==> src/rtl/eoc_readout_scheduler.sv <==
// eoc_readout_scheduler: round-robin readout of NUM_GRP column-group words into a tagged show-ahead FIFO
// Ports: clk_40MHz/rst_n (async active-low) clock and reset; readout_en enables granting (low = drain);
// TimeStamp is tagged onto each granted word; data_grp holds the packed group words (nonzero = request);
// shake_hands_col is the one-hot grant; dout/dout_valid/dout_ready form the FIFO head handshake;
// fifo_level is the occupancy; busy is high outside IDLE.
// Build option: define SCHED_STALL_CNT_EN to add stall_cnt, counting RUN cycles blocked by a full FIFO.
module eoc_readout_scheduler #(
    parameter int NUM_GRP    = 8,
    parameter int GRP_AW     = 3,
    parameter int FIFO_DEPTH = 8,
    parameter int FIFO_AW    = 3
) (
    input  logic                    clk_40MHz,
    input  logic                    rst_n,
    input  logic                    readout_en,
    input  logic [8:0]              TimeStamp,
    input  logic [NUM_GRP*27-1:0]   data_grp,
    output logic [NUM_GRP-1:0]      shake_hands_col,
    output logic [GRP_AW+35:0]      dout,
    output logic                    dout_valid,
    input  logic                    dout_ready,
    output logic [FIFO_AW:0]        fifo_level,
    output logic                    busy
`ifdef SCHED_STALL_CNT_EN
    ,
    output logic [15:0]             stall_cnt
`endif
);
    typedef enum logic [1:0] {IDLE, RUN, DRAIN} state_t;
    state_t state, next_state;
    logic [NUM_GRP-1:0] req;
    logic [GRP_AW-1:0] rr_ptr, gnt_idx, idx;
    logic [FIFO_AW-1:0] wr_ptr, rd_ptr, prev_ptr;
    logic [GRP_AW+35:0] mem [FIFO_DEPTH];
    logic full, grant_en, found, wr, rd;

    assign full       = fifo_level == (FIFO_AW+1)'(FIFO_DEPTH);
    assign dout_valid = fifo_level != '0;
    assign wr         = found;
    assign rd         = dout_valid & dout_ready;
    assign prev_ptr   = rd_ptr - FIFO_AW'(1);
    // When empty the slot just behind rd_ptr holds the last entry read, so dout keeps showing it.
    assign dout       = dout_valid ? mem[rd_ptr] : mem[prev_ptr];

    always_comb begin
        for (int i = 0; i < NUM_GRP; i++)
            req[i] = |data_grp[27*i +: 27];
    end

    always_ff @(posedge clk_40MHz or negedge rst_n)
        if (!rst_n) state <= IDLE;
        else        state <= next_state;

    always_comb begin
        next_state = state;
        case (state)
            IDLE:    next_state = readout_en ? RUN : IDLE;
            RUN:     next_state = readout_en ? RUN : DRAIN;
            default: next_state = readout_en ? RUN : (dout_valid ? DRAIN : IDLE);
        endcase
    end

    // readout_en gates the grant directly so a falling enable withdraws it within the cycle.
    always_comb begin
        busy     = state != IDLE;
        grant_en = (state == RUN) && readout_en && !full;
    end

    // Round-robin search starting at rr_ptr; the GRP_AW-bit sum wraps NUM_GRP-1 -> 0.
    always_comb begin
        found   = 1'b0;
        gnt_idx = '0;
        idx     = '0;
        for (int k = 0; k < NUM_GRP; k++) begin
            idx = rr_ptr + GRP_AW'(k);
            if (grant_en && !found && req[idx]) begin
                found   = 1'b1;
                gnt_idx = idx;
            end
        end
        shake_hands_col = found ? (NUM_GRP'(1) << gnt_idx) : '0;
    end

    always_ff @(posedge clk_40MHz or negedge rst_n) begin
        if (!rst_n) begin
            rr_ptr     <= '0;
            wr_ptr     <= '0;
            rd_ptr     <= '0;
            fifo_level <= '0;
            for (int i = 0; i < FIFO_DEPTH; i++)
                mem[i] <= '0;
        end else begin
            if (wr) begin
                mem[wr_ptr] <= {gnt_idx, TimeStamp, data_grp[27*gnt_idx +: 27]};
                wr_ptr      <= wr_ptr + FIFO_AW'(1);
                rr_ptr      <= gnt_idx + GRP_AW'(1);
            end
            if (rd)
                rd_ptr <= rd_ptr + FIFO_AW'(1);
            fifo_level <= fifo_level + (FIFO_AW+1)'(wr) - (FIFO_AW+1)'(rd);
        end
    end

`ifdef SCHED_STALL_CNT_EN
    logic en_q;
    always_ff @(posedge clk_40MHz or negedge rst_n) begin
        if (!rst_n) begin
            en_q      <= 1'b0;
            stall_cnt <= '0;
        end else begin
            en_q <= readout_en;
            if (readout_en && !en_q)
                stall_cnt <= '0;
            else if (state == RUN && |req && full && stall_cnt != 16'hFFFF)
                stall_cnt <= stall_cnt + 16'd1;
        end
    end
`endif
endmodule

==> config.mk <==
export PLATFORM = ihp-sg13g2
export DESIGN_NAME = eoc_readout_scheduler
export DESIGN_NICKNAME = d
export VERILOG_FILES = /design/src/rtl/eoc_readout_scheduler.sv
export SDC_FILE = /design/constraint.sdc
export NUM_CORES = 1
export LEC_CHECK = 0
export ABC_AREA = 0
export BUFFER_PORTS_ARGS = -buffer_cell sg13g2_buf_2
export CAP_MARGIN = 10
export CORE_MARGIN = 22
export CORE_UTILIZATION = 30
export CTS_CLUSTER_SIZE = 7
export DETAILED_ROUTE_END_ITERATION = 16
export PLACE_DENSITY = 0.56
export SLEW_MARGIN = 25
export SYNTH_ARGS = -nofsm -noshare
export SYNTH_HDL_FRONTEND = slang
export SYNTH_SLANG_ARGS = --single-unit
export TNS_END_PERCENT = 5
==> constraint.sdc <==
create_clock -name clk_40MHz -period 3 [get_ports clk_40MHz]
set_input_delay 0 -clock clk_40MHz [delete_from_list [all_inputs] [get_ports clk_40MHz]]
set_output_delay 0 -clock clk_40MHz [all_outputs]
set_load 0.005 [all_outputs]
== Yosys cells after proc, flatten, opt, wreduce, memory -nomap -nowiden ==
Index checks and enable logic that the tools add are counted.

* Flip-flop bits (word level): 327
* Latch bits: 0
* RAM bits: 0
* Memory bits (read-only): 0
* Output and inout port bits: 53
* Word-level logic and storage cells: 132
* Memories kept: 0

* $add $sub $neg: 13
* Multipliers: 1
* Div/mod/pow operators: 0
* Magnitude comparators: 12
* Equal/unequal tests: 2
* Shift-type cells: 2
* Muxes and demuxes: 48
* Bitwise logic cells: 4
* Reductions and logical operators: 37

{| class="wikitable"
|+ Operators with widths
! operator !! number
|-
| $bwmux W312 || 1
|-
| $bmux W39 S3 || 2
|-
| $mux W39 || 6
|-
| $reduce_or A27 Y1 || 8
|-
| $shiftx A216 B9 Y27 || 1
|-
| $demux W39 S3 || 1
|-
| $lt A3 B4 Y1 const B || 8
|-
| $bmux W1 S3 || 8
|-
| $mux W3 || 8
|-
| $logic_and A1 B1 Y1 || 18
|-
| $mux W1 || 17
|-
| $add A3 B1 Y3 const B || 4
|-
| $add A3 B3 Y3 const B || 4
|-
| $ge A4 B4 Y1 const B || 3
|-
| $not A3 Y4 || 3
|-
| $logic_not A1 Y1 || 8
|-
| $mul A5 B3 Y8 const A || 1
|-
| $mux W8 || 1
|-
| $shl A1 B3 Y8 const A || 1
|-
| $add A3 B2 Y3 const B || 2
|-
| $mux W2 || 3
|-
| $add A4 B1 Y4 || 1
|-
| $eq A4 B4 Y1 const B || 1
|-
| $lt A4 B1 Y1 const B || 1
|-
| 8 further kinds || 8
|}

== Logic depth before layout (Yosys ltp) ==
Gate-level depths: netlist (run 1).

* Depth after elaboration: 36
* Depth in mapped cells: 22
* Mapped depth without buffers: 13

== Worst setup path before layout (run 1) ==
No wires, ideal clock.

* Path type: register to register
* Start point: reg rr_ptr[0]
* End point: reg mem[118] (netlist name)
* Library setup time: 122 ps
* Arrival time: 2362 ps
* Path slack: 517 ps
* Cell stages (with the launch flop): 22
* Buffers on the path: 8
* Period minus slack after synthesis: 2483 ps
* Cells stage by stage: dfrbpq_1 -> buf_4 -> buf_8 -> or2_1 -> nor4_1 -> a22oi_1 -> buf_1 -> a22oi_1 -> o21ai_1 -> buf_1 -> nor4_2 -> or2_1 -> buf_2 -> nor2_1 -> a221oi_1 -> buf_2 -> buf_4 -> mux2_1 -> a221oi_1 -> a21oi_1 -> buf_2 -> mux2_1

* Longest elaborated chain between the ends: 35

{| class="wikitable"
|+ Ends and longest elaborated chain
! what !! line !! RTL
|-
| from (decl) || 32 || <nowiki>logic [GRP_AW-1:0] rr_ptr, gnt_idx, idx;</nowiki>
|-
| from (signal assigned) || 96 || <nowiki>rr_ptr <= gnt_idx + GRP_AW'(1);</nowiki>
|-
| parallel branches: the longest is 35 deep, another holds $add A3 B1 Y3 || - ||
|-
| to (signal, indexed assignment) || 94 || <nowiki>mem[wr_ptr] <= {gnt_idx, TimeStamp, data_grp[27*gnt_idx +: 27]};</nowiki>
|-
| to (decl) || 34 || <nowiki>logic [GRP_AW+35:0] mem [FIFO_DEPTH];</nowiki>
|}

Parallel ways; which one is timed is not known. The select of a mux whose other input is x is not followed.
A chain may end at the register's enable or synchronous reset.

== Worst setup path after layout (run 1) ==
* Start point: reg rr_ptr[0]
* End point: reg mem[7] (netlist name)

The elaborated chain is that of the path after synthesis.

==> results of run 1 <==
[registers in the layout, summed over array words and instances (netlist names)]
| signal | cells |
|---|---|
| fifo_level | 4 |
| state | 2 |
| mem | 312 |
| wr_ptr | 3 |
| rr_ptr | 3 |
| rd_ptr | 3 |
[per-layer routing]
| layer | wire length [um] | vias to the layer above | track usage, % |
|---|---|---|---|
| Metal1 | - | 8724 | - |
| Metal2 | 49070 | 8890 | 18.79 |
| Metal3 | 52780 | 729 | 14.89 |
| Metal4 | 6236 | 43 | 0.7023 |
| Metal5 | 194 | - | 0 |
[power by group through the flow]
stage	clock [mW]	sequential [mW]	combinational, mW
floorplan	0	9.38	9.36
global placement	0	9.76	13.3
detailed placement	0	9.85	13.5
CTS	4.15	9.80	13.6
global route	4.31	9.98	15.2
finish	4.12	9.81	14.1
[cell families (layout without fill, tap and decap cells)]
group	count (synthesis)	count (layout)	synth area share [%]
compound gates	383	383	10.33
xor+xnor	7	7	0.2660
buf+inv	276	774	6.378
flops	327	327	41.93
mux	405	405	27.85
simple gates	556	556	13.25
[cells in the mapped netlist, types with 22 or more instances]
cell             count  share of area, %
sg13g2_o21ai_1     207               4.9
sg13g2_mux2_1      240                11
sg13g2_inv_1        24              0.34
sg13g2_nor2_1       34              0.65
sg13g2_mux4_1      165                16
sg13g2_and3_1       26              0.86
sg13g2_buf_4        28               1.1
sg13g2_and2_1       50               1.2
sg13g2_nand2b_1     30              0.71
sg13g2_a22oi_1      22              0.62
sg13g2_buf_1       130               2.5
sg13g2_a21oi_1      71               1.7
sg13g2_a221oi_1     71               2.7
sg13g2_nand2_1     230               4.4
sg13g2_nand3_1      53               1.3
sg13g2_nor4_1       42               1.2
sg13g2_dfrbpq_1    327                42
sg13g2_buf_2        86               2.0
[stage by stage]
step | hold WS [ns] | util, % | TNS (ns)
6_report | 0.1489 | 35.86 | 0
5_1_grt | 0.1335 | 35.86 | -17.50
4_1_cts | 0.1378 | 35.41 | 0
3_5_place_dp | 0.1070 | 33.09 | -11.81
3_3_place_gp | 0.1032 | 33.08 | -3.481
2_1_floorplan | 0.03223 | - | 0
[worst paths after layout]
kind / startpoint / to / slack (ns) / depth (start not counted)
setup / recovery: rr_ptr[0] / mem[7] / 0.03 / 19
hold / removal: rst_n / mem[115] / 0.15 / 2
setup reg to reg: rr_ptr[0] / mem[7] / 0.03 / 19
hold reg to reg: mem[39] / mem[39] / 0.29 / 2
max in group asynchronous: rst_n / mem[95] / 2.01 / 5
min in group clk_40MHz: data_grp[44] / mem[251] / 0.15 / 6
[timing repair]
action	in CTS	in global routing
setup buffers	17	18
endpoints found under the hold margin	76	0
setup endpoints to repair	199	231
hold buffers	11	0
resized for setup	5	76
pin swaps	11	73
[cell type report]
| cell class | instances | area share (%) |
|---|---|---|
| clock buffer | 57 | 5.690 |
| clock inverter | 1 | 0.01597 |
| inverter | 25 | 0.3114 |
| multi-input combinational | 1351 | 43.77 |
| sequential | 327 | 35.26 |
| timing repair buffer | 691 | 14.96 |
==> results.json, run 1 <==
{
  "finalNetCount": 2681,
  "gp_congestion": 0.6617,
  "layout.cells.most_common_list": "336 x sg13g2_buf_2, 326 x sg13g2_dfrbpq_1, 265 x sg13g2_buf_1",
  "postLayoutSetupSlackWorst_ns": 0.03049,
  "cp-start-kind": "register",
  "portion_of_total_power_attributed_to_combinational_logic_pct": 50.2,
  "ys_dominant_reg_cell": "sg13g2_dfrbpq_1",
  "area_growth_syn_to_layout_pct": 18.94,
  "filler_cell_count": 7896,
  "seq_power_share_pct": 35.0,
  "drc_markers": 0,
  "fanout_violations": 0,
  "clk_transition_reported_paths_ns": 0.02,
  "placed_area_um2": 41930,
  "worst_endpoint_data_arrival_time_ns": 3.11,
  "area_of_all_placed_cells_without_fillers_um2": 45440,
  "synthDistinctLibCells": 37,
  "htree_num_levels": 3,
  "placed_cells_incl_taps": 2349,
  "rsz0062_at_grt": "true",
  "synth_fp_nets": 2183,
  "dp_slack_ns": -0.2025,
  "initial_core_util_pct": 30.15,
  "grt_first_pass_wirelength_mm": 154.7,
  "route.vias.total": 18390,
  "num_rows": 94,
  "grt_max_degree": 9,
  "coreArea_um2": 126700,
  "cp-end-kind": "register",
  "fin_cells": 2452,
  "clkPwrFrac_pct": 14.7,
  "synth_area_per_cell_um2": 19.55,
  "power_density_nw_per_um2": 616.1,
  "power_internal_mw": 18.94,
  "fp.dieH_um": 400.9,
  "timing.max_cap.violations": 0,
  "setup_viol_count_final": 0,
  "synthesis.instances": 1954,
  "final_antenna_net_count": 0,
  "floorplan.die.width_um": 400.9,
  "cp.buffers_inverters": 6,
  "total_switching_power_mw": 9.057,
  "post_drt_wl_per_cell_um": 44.16,
  "timing.critical_path.slowest_stage_cell": "sg13g2_nor4_2",
  "register_area_um2": 16020,
  "seq_area_frac_synth_pct": 41.93,
  "crit_top_cell": "sg13g2_buf_8",
  "drt_iter0_markers": 1334,
  "design_power_total_mw": 28.00,
  "fp.dieArea_um2": 160700,
  "drive_gt1_share_pct": 21.33,
  "numPortBuffers": 281,
  "status": "finished, final reports clean",
  "max_slew.worst_pin.slew_ns": 0.5044,
  "firstDrtPassIters": 5,
  "ys.warnings.count": 1,
  "peakVddDrop_mv": 11.33,
  "critPathTopFamily": "simple AND/OR/NAND/NOR gates",
  "track_usage_pct": 8.495,
  "post_drt_via_cell_ratio": 7.498,
  "setup.worst_path.class": "register to register",
  "worst_skew_late_latency_ns": 0.28,
  "grt_antenna_before_repair": 0,
  "root_buffer": "sg13g2_buf_16",
  "postRouteWirelength_mm": 108.3,
  "max_freq_mhz": 336.8,
  "tap-cell-count": 0,
  "critical_path_peak_fanout": 8,
  "detailed_place_hpwl_mm": 88.17,
  "clock_sink_count": 327,
  "tritoncts": "done",
  "final.period_utilization_pct": 98.98,
  "postSynthRegisterBits": 327,
  "cp.required_ns": 3.14,
  "slew-limit-headroom_pct": 79.89,
  "synth_area_um2": 38210,
  "finalWorstPathRequiredPeriod_ns": 2.970,
  "worst_clock_skew_ns": 0.01190,
  "cellLeakagePower_nw": 5408,
  "cts_inserted_buffers": 56,
  "cpPeakStageDelay_ns": 0.26,
  "final_common_cell": "sg13g2_buf_2",
  "worstPathCellList": "buf_8 > or2_1 > nor4_2 > a22oi_1 > a22oi_1 > nand4_1 > nor4_2 > or2_1 > nor2_1 > a221oi_1 > buf_8 > buf_8 > buf_8 > buf_8 > nand2_1 > nand3_1 > nand3_1 > buf_8 > o21ai_1",
  "antenna_cells": 0,
  "hold_wc_path_type": "input pin to async pin",
  "grt_remaining_overflow": 0,
  "grt_pass1_vias": 18980,
  "count_of_endpoints_failing_hold_in_the_final_timing_report": 0,
  "boundaryPins": 282,
  "maxSlewViolCount": 0,
  "power.switching_fraction_pct": 32.35,
  "multi_input_area_um2": 19890,
  "cts-root-to-sink-buffers": 3
}
No activity file was read; power rests on OpenSTA's default activity.
==> inputs of run 2 (changes only) <==
--- a/config.mk
+++ b/config.mk
@@ -14,5 +14,5 @@
 export DETAILED_ROUTE_END_ITERATION = 16
 export PLACE_DENSITY = 0.56
-export SLEW_MARGIN = 25
+export SLEW_MARGIN = 20
 export SYNTH_ARGS = -nofsm -noshare
 export SYNTH_HDL_FRONTEND = slang
==> constraint.sdc (replaced) <==
create_clock -name clk_40MHz -period 3.5 [get_ports clk_40MHz]
set_input_delay 0 -clock clk_40MHz [delete_from_list [all_inputs] [get_ports clk_40MHz]]
set_output_delay 0 -clock clk_40MHz [all_outputs]
set_load 0.05 [all_outputs]
==> run 2 against run 1 <==
Maximum frequency down 11%. Worst hold slack better by 0.024 ns. First-iteration DRC count down 4.0%. Sequential share of layout area up 1.1 points. Critical path depth up 2. Largest power group unchanged.
==> results.json, run 2 (synthesis results as in run 1) <==
{
  "grt_antenna_before_repair": 0,
  "drc_markers": 0,
  "tap-cell-count": 0,
  "antenna_cells": 0,
  "htree_num_levels": 3,
  "cp-end-kind": "register",
  "layout.cells.most_common_list": "327 x sg13g2_dfrbpq_1, 322 x sg13g2_buf_2, 275 x sg13g2_buf_1",
  "cellLeakagePower_nw": 5469,
  "count_of_endpoints_failing_hold_in_the_final_timing_report": 0,
  "post_drt_wl_per_cell_um": 45.09,
  "final_antenna_net_count": 0,
  "drt_iter0_markers": 1281,
  "timing.max_cap.violations": 0,
  "setup_viol_count_final": 0,
  "filler_cell_count": 7938,
  "finalWorstPathRequiredPeriod_ns": 3.326,
  "drive_gt1_share_pct": 17.86,
  "final_common_cell": "sg13g2_dfrbpq_1",
  "grt_max_degree": 9,
  "cts_inserted_buffers": 56,
  "root_buffer": "sg13g2_buf_16",
  "final.period_utilization_pct": 95.04,
  "cp-start-kind": "register",
  "area_growth_syn_to_layout_pct": 15.25,
  "tritoncts": "done",
  "setup_tns_ns": 0,
  "post_drt_via_cell_ratio": 7.655,
  "detailroute.wirelength.metal4_mm": 6.784,
  "peakVddDrop_mv": 7.583,
  "fanout_violations": 0,
  "top_regs": "mem x312, fifo_level x4",
  "gp_congestion": 0.6626,
  "grt_pass1_vias": 19050,
  "detailed_place_hpwl_mm": 87.24,
  "wirelength_metal2_mm": 48.08,
  "regMostFlops": "mem",
  "setup.worst_path.class": "register to register",
  "power_density_nw_per_um2": 540.6,
  "finalNetCount": 2620,
  "critical_path_peak_fanout": 8,
  "worst_endpoint_data_arrival_time_ns": 3.49,
  "initial_core_util_pct": 30.15,
  "max_freq_mhz": 300.6,
  "hold_wc_path_type": "input pin to register",
  "worst_skew_late_latency_ns": 0.28,
  "clock_sink_count": 327,
  "placed_cells_incl_taps": 2302,
  "postRouteWirelength_mm": 107.8,
  "maxSlewViolCount": 0,
  "largest_register_ff_count": 312,
  "max_slew.worst_pin.slew_ns": 0.6736,
  "cp.required_ns": 3.66,
  "fp.dieH_um": 400.9,
  "numPortBuffers": 281,
  "floorplan.die.width_um": 400.9,
  "boundaryPins": 282,
  "worst_clock_skew_ns": 0.009501,
  "clk_transition_reported_paths_ns": 0.02,
  "dp_slack_ns": -0.1661,
  "postLayoutSetupSlackWorst_ns": 0.1736,
  "utilization_pct": 34.75,
  "grt_first_pass_wirelength_mm": 154.4,
  "fin_cells": 2391,
  "slew-limit-headroom_pct": 73.14,
  "num_rows": 94,
  "cts-root-to-sink-buffers": 3,
  "metal3_wirelength_mm": 52.37,
  "track_usage_pct": 8.445,
  "route.vias.total": 18300,
  "firstDrtPassIters": 5,
  "fp.dieArea_um2": 160700,
  "coreArea_um2": 126700,
  "grt_remaining_overflow": 0,
  "status": "finished, final reports clean"
}
## run 2: per-stage QoR
stage	power [mW]	hold slack (ns)	instance area (um2)
finish	23.81	0.1728	44030
global route	25.01	0.1713	44030
CTS	23.75	0.1511	43830
detailed placement	20.12	0.1064	41000
global placement	19.92	0.1028	41000
floorplan	16.98	0.03223	38210
## run 2: repair_timing
| item | in CTS | in global routing |
|---|---|---|
| resized for setup | 1 | 15 |
| setup endpoints to repair | 67 | 205 |
| hold endpoints to repair | 77 | 0 |
| pin swaps | 1 | 14 |
| setup buffers | 3 | 16 |
| hold buffers | 12 | 0 |
## run 2: layer usage
metal	up-vias	share of wire, %	global-route usage (%)
Metal3	803	49	14.96
Metal2	8820	45	18.24
Metal4	87	6.3	0.9442
Metal1	8593	-	-
Metal5	-	0.54	0
## run 2: worst paths after layout
kind / cells past startpoint / slack (ns) / start / endpoint
max: 21 / 0.17 / rr_ptr[0] / mem[197]
min: 6 / 0.17 / data_grp[42] / mem[249]
max reg2reg: 21 / 0.17 / rr_ptr[0] / mem[197]
min reg2reg: 1 / 0.29 / state[1] / state[1]
max in group asynchronous: 7 / 1.93 / rst_n / mem[208]
min in group asynchronous: 2 / 0.36 / rst_n / mem[74]
## run 2: power breakdown
group / internal (mW) / switching, mW
Sequential: 7.50 / 0.890
Clock: 2.37 / 1.19
Combinational: 5.41 / 6.44
## run 2: area by class of cell
cell class | instances | area, um2 | area share (%)
multi-input combinational | 1351 | 19780 | 44.92
sequential | 327 | 16020 | 36.38
inverter | 25 | 141.5 | 0.3214
clock inverter | 1 | 7.258 | 0.01648
clock buffer | 57 | 2586 | 5.872
timing repair buffer | 630 | 5499 | 12.49
## run 2: critical path, stage by stage, from the launching register on
cell and delay (ns):
sg13g2_dfrbpq_1 0.23, sg13g2_buf_1 0.18, sg13g2_nand2b_1 0.09, sg13g2_nor4_2 0.15, sg13g2_a22oi_1 0.11, sg13g2_buf_4 0.11
sg13g2_a22oi_1 0.14, sg13g2_nand3_1 0.18, sg13g2_buf_1 0.12, sg13g2_buf_1 0.08, sg13g2_nor4_2 0.15, sg13g2_a21oi_1 0.15
sg13g2_a221oi_1 0.18, sg13g2_buf_2 0.13, sg13g2_buf_1 0.20, sg13g2_nand2_2 0.19, sg13g2_buf_4 0.15, sg13g2_o21ai_1 0.10
sg13g2_a221oi_1 0.06, sg13g2_a21oi_1 0.16, sg13g2_buf_1 0.20, sg13g2_mux2_1 0.14
==> inputs of run 3 (changes only) <==
==> constraint.sdc (replaced) <==
create_clock -name clk_40MHz -period 3.5 [get_ports clk_40MHz]
set_input_delay 0.175 -clock clk_40MHz [delete_from_list [all_inputs] [get_ports clk_40MHz]]
set_output_delay 0.175 -clock clk_40MHz [all_outputs]
set_load 0.05 [all_outputs]
==> run 3 against run 2 <==
Non-clock buffer count is 18 lower. Critical path depth is 3 lower. Worst hold slack worse by 0.023 ns. Setup slack worse by 0.011 ns. Via count is 1.8% lower. Global-route usage is 0.086 points lower. First-iteration DRC count is 3.4% higher. Wire length is 1.3% lower. Clock-buffer cell count stayed put.
==> results.json, run 3 (synthesis results as in run 1) <==
{
  "hold_wc_path_type": "input pin to register",
  "drive_gt1_share_pct": 18.29,
  "cellLeakagePower_nw": 5479,
  "grt_remaining_overflow": 0,
  "fp.dieArea_um2": 160700,
  "tap-cell-count": 0,
  "grt_first_pass_wirelength_mm": 152.3,
  "postRouteWirelength_mm": 106.4,
  "area_of_all_placed_cells_without_fillers_um2": 43780,
  "power_density_nw_per_um2": 542.8,
  "peakVddDrop_mv": 12.18,
  "grt_pass1_vias": 18870,
  "layout.cells.most_common_list": "335 x sg13g2_buf_2, 327 x sg13g2_dfrbpq_1, 261 x sg13g2_buf_1",
  "grt_antenna_before_repair": 0,
  "final.period_utilization_pct": 95.35,
  "grt_max_degree": 9,
  "rsz0062_at_grt": "true",
  "clk_transition_reported_paths_ns": 0.03,
  "count_of_endpoints_failing_hold_in_the_final_timing_report": 0,
  "post_drt_wl_per_cell_um": 44.83,
  "drt_iter0_markers": 1325,
  "maxSlewViolCount": 0,
  "detailed_place_hpwl_mm": 86.57,
  "top_layer": "Metal5",
  "design_power_total_mw": 23.76,
  "firstDrtPassIters": 5,
  "area_growth_syn_to_layout_pct": 14.58,
  "setup.worst_path.class": "register to register",
  "cts_inserted_buffers": 56,
  "worst_clock_skew_ns": 0.006993,
  "coreArea_um2": 126700,
  "initial_core_util_pct": 30.15,
  "worst_endpoint_data_arrival_time_ns": 3.49,
  "fanout_violations": 0,
  "boundaryPins": 282,
  "wirelength_metal2_mm": 48.40,
  "gp_congestion": 0.6735,
  "cp-end-kind": "register",
  "cp.required_ns": 3.66,
  "tritoncts": "done",
  "htree_num_levels": 3,
  "fp.dieH_um": 400.9,
  "critical_path_peak_fanout": 8,
  "track_usage_pct": 8.359,
  "timing.critical_path.slowest_stage_cell": "sg13g2_dfrbpq_1",
  "largest_register_ff_count": 312,
  "regMostFlops": "mem",
  "drc_markers": 0,
  "placed_area_um2": 41030,
  "cp-start-kind": "register",
  "filler_cell_count": 7961,
  "detailroute.wirelength.metal4_mm": 5.924,
  "antenna_cells": 0,
  "final_common_cell": "sg13g2_buf_2",
  "num_rows": 94,
  "cpPeakStageDelay_ns": 0.26,
  "max_slew.worst_pin.slew_ns": 0.5664,
  "slew-limit-headroom_pct": 77.41,
  "numPortBuffers": 281,
  "root_buffer": "sg13g2_buf_16",
  "worst_skew_late_latency_ns": 0.28,
  "post_drt_via_cell_ratio": 7.572,
  "cts-root-to-sink-buffers": 3,
  "finalNetCount": 2602,
  "worstPathCellList": "buf_2 > inv_4 > buf_1 > nor2_2 > nand3_1 > and4_1 > a221oi_1 > a21o_1 > nand4_1 > a21o_1 > a221oi_1 > buf_4 > buf_2 > buf_1 > a221oi_1 > a21oi_1 > buf_1 > mux2_1",
  "timing.max_cap.violations": 0,
  "metal3_wirelength_mm": 51.61,
  "route.vias.total": 17970,
  "status": "finished, final reports clean",
  "finalWorstPathRequiredPeriod_ns": 3.337,
  "clock_sink_count": 327,
  "final_antenna_net_count": 0,
  "max_freq_mhz": 299.7,
  "setup_viol_count_final": 0,
  "floorplan.die.width_um": 400.9,
  "top_regs": "mem x312, fifo_level x4"
}
[run 3: cell types whose count changed in the layout (fill, tap and decap cells not counted)]
cell                  before  now
sg13g2_dlygate4sd3_1      12    1
sg13g2_buf_2             322  335
sg13g2_buf_1             275  261
sg13g2_buf_4              12    7
sg13g2_inv_1              24   23
sg13g2_inv_2               1    2
sg13g2_a21oi_2             4    5
sg13g2_a21o_1              9   11
sg13g2_a21oi_1            68   67
sg13g2_buf_8               9    8
sg13g2_a21o_2              2    0
[run 3: worst paths after layout]
| path | startpoint | end | slack [ns] | cells after the start |
|---|---|---|---|---|
| worst max register to register | rr_ptr[0] | mem[161] | 0.16 | 18 |
| worst min-delay path | TimeStamp[2] | mem[263] | 0.15 | 2 |
| worst min register to register | state[1] | state[1] | 0.28 | 1 |
| worst max-delay path | rr_ptr[0] | mem[161] | 0.16 | 18 |
| max in group asynchronous | rst_n | mem[172] | 2.22 | 6 |
| min in group asynchronous | rst_n | mem[117] | 0.27 | 2 |
[run 3: power by group]
part | internal, mW | switching (mW) | total [mW]
sequential | 7.50 | 0.888 | 8.39
clock | 2.37 | 1.18 | 3.55
combinational | 5.40 | 6.42 | 11.8
total | 15.3 | 8.49 | 23.8
[run 3: layout make-up]
class	count	area [um2]	share of cell area, %
multi-input combinational	1351	19780	45.19
sequential	327	16020	36.59
inverter	25	143.3	0.3274
timing repair buffer	612	5240	11.97
clock buffer	57	2586	5.906
clock inverter	1	7.258	0.01658
[run 3: what timing repair did]
item                                    4_1_cts  5_1_grt
hold endpoints to repair                      1        0
setup buffers                                 0        6
hold buffers                                  1        0
resized for setup                             0       19
endpoints found under the setup margin        0      221
[run 3: worst max-delay path, delay by kind of cell (launching register included)]
kind                   cells  cell delay (ns)
muxes                      1             0.15
and+or+nand+nor            4             0.60
buffers and inverters      7             1.08
AOI/OAI and AO/OA          6             1.12
DFF                        1             0.26
[run 3: metal layers]
metal / track usage (%) / vias to the layer above
Metal5: 0.03175 / -
Metal4: 0.8101 / 66
Metal3: 14.72 / 704
Metal2: 18.24 / 8640
Metal1: - / 8558
[run 3: through the flow]
stage	setup WS (ns)	setup TNS, ns	instances	hold slack, ns	util (%)
CTS	0.07363	0	2367	0.1114	34.44
detailed placement	-0.08768	-1.204	2308	0.2738	32.38
global route	-0.02851	-0.1564	2373	0.1080	34.55
floorplan	0.8673	0	1954	0.2072	-
finish	0.1628	0	2373	0.1498	34.55
global placement	-0.07927	-1.051	2308	0.2649	32.38
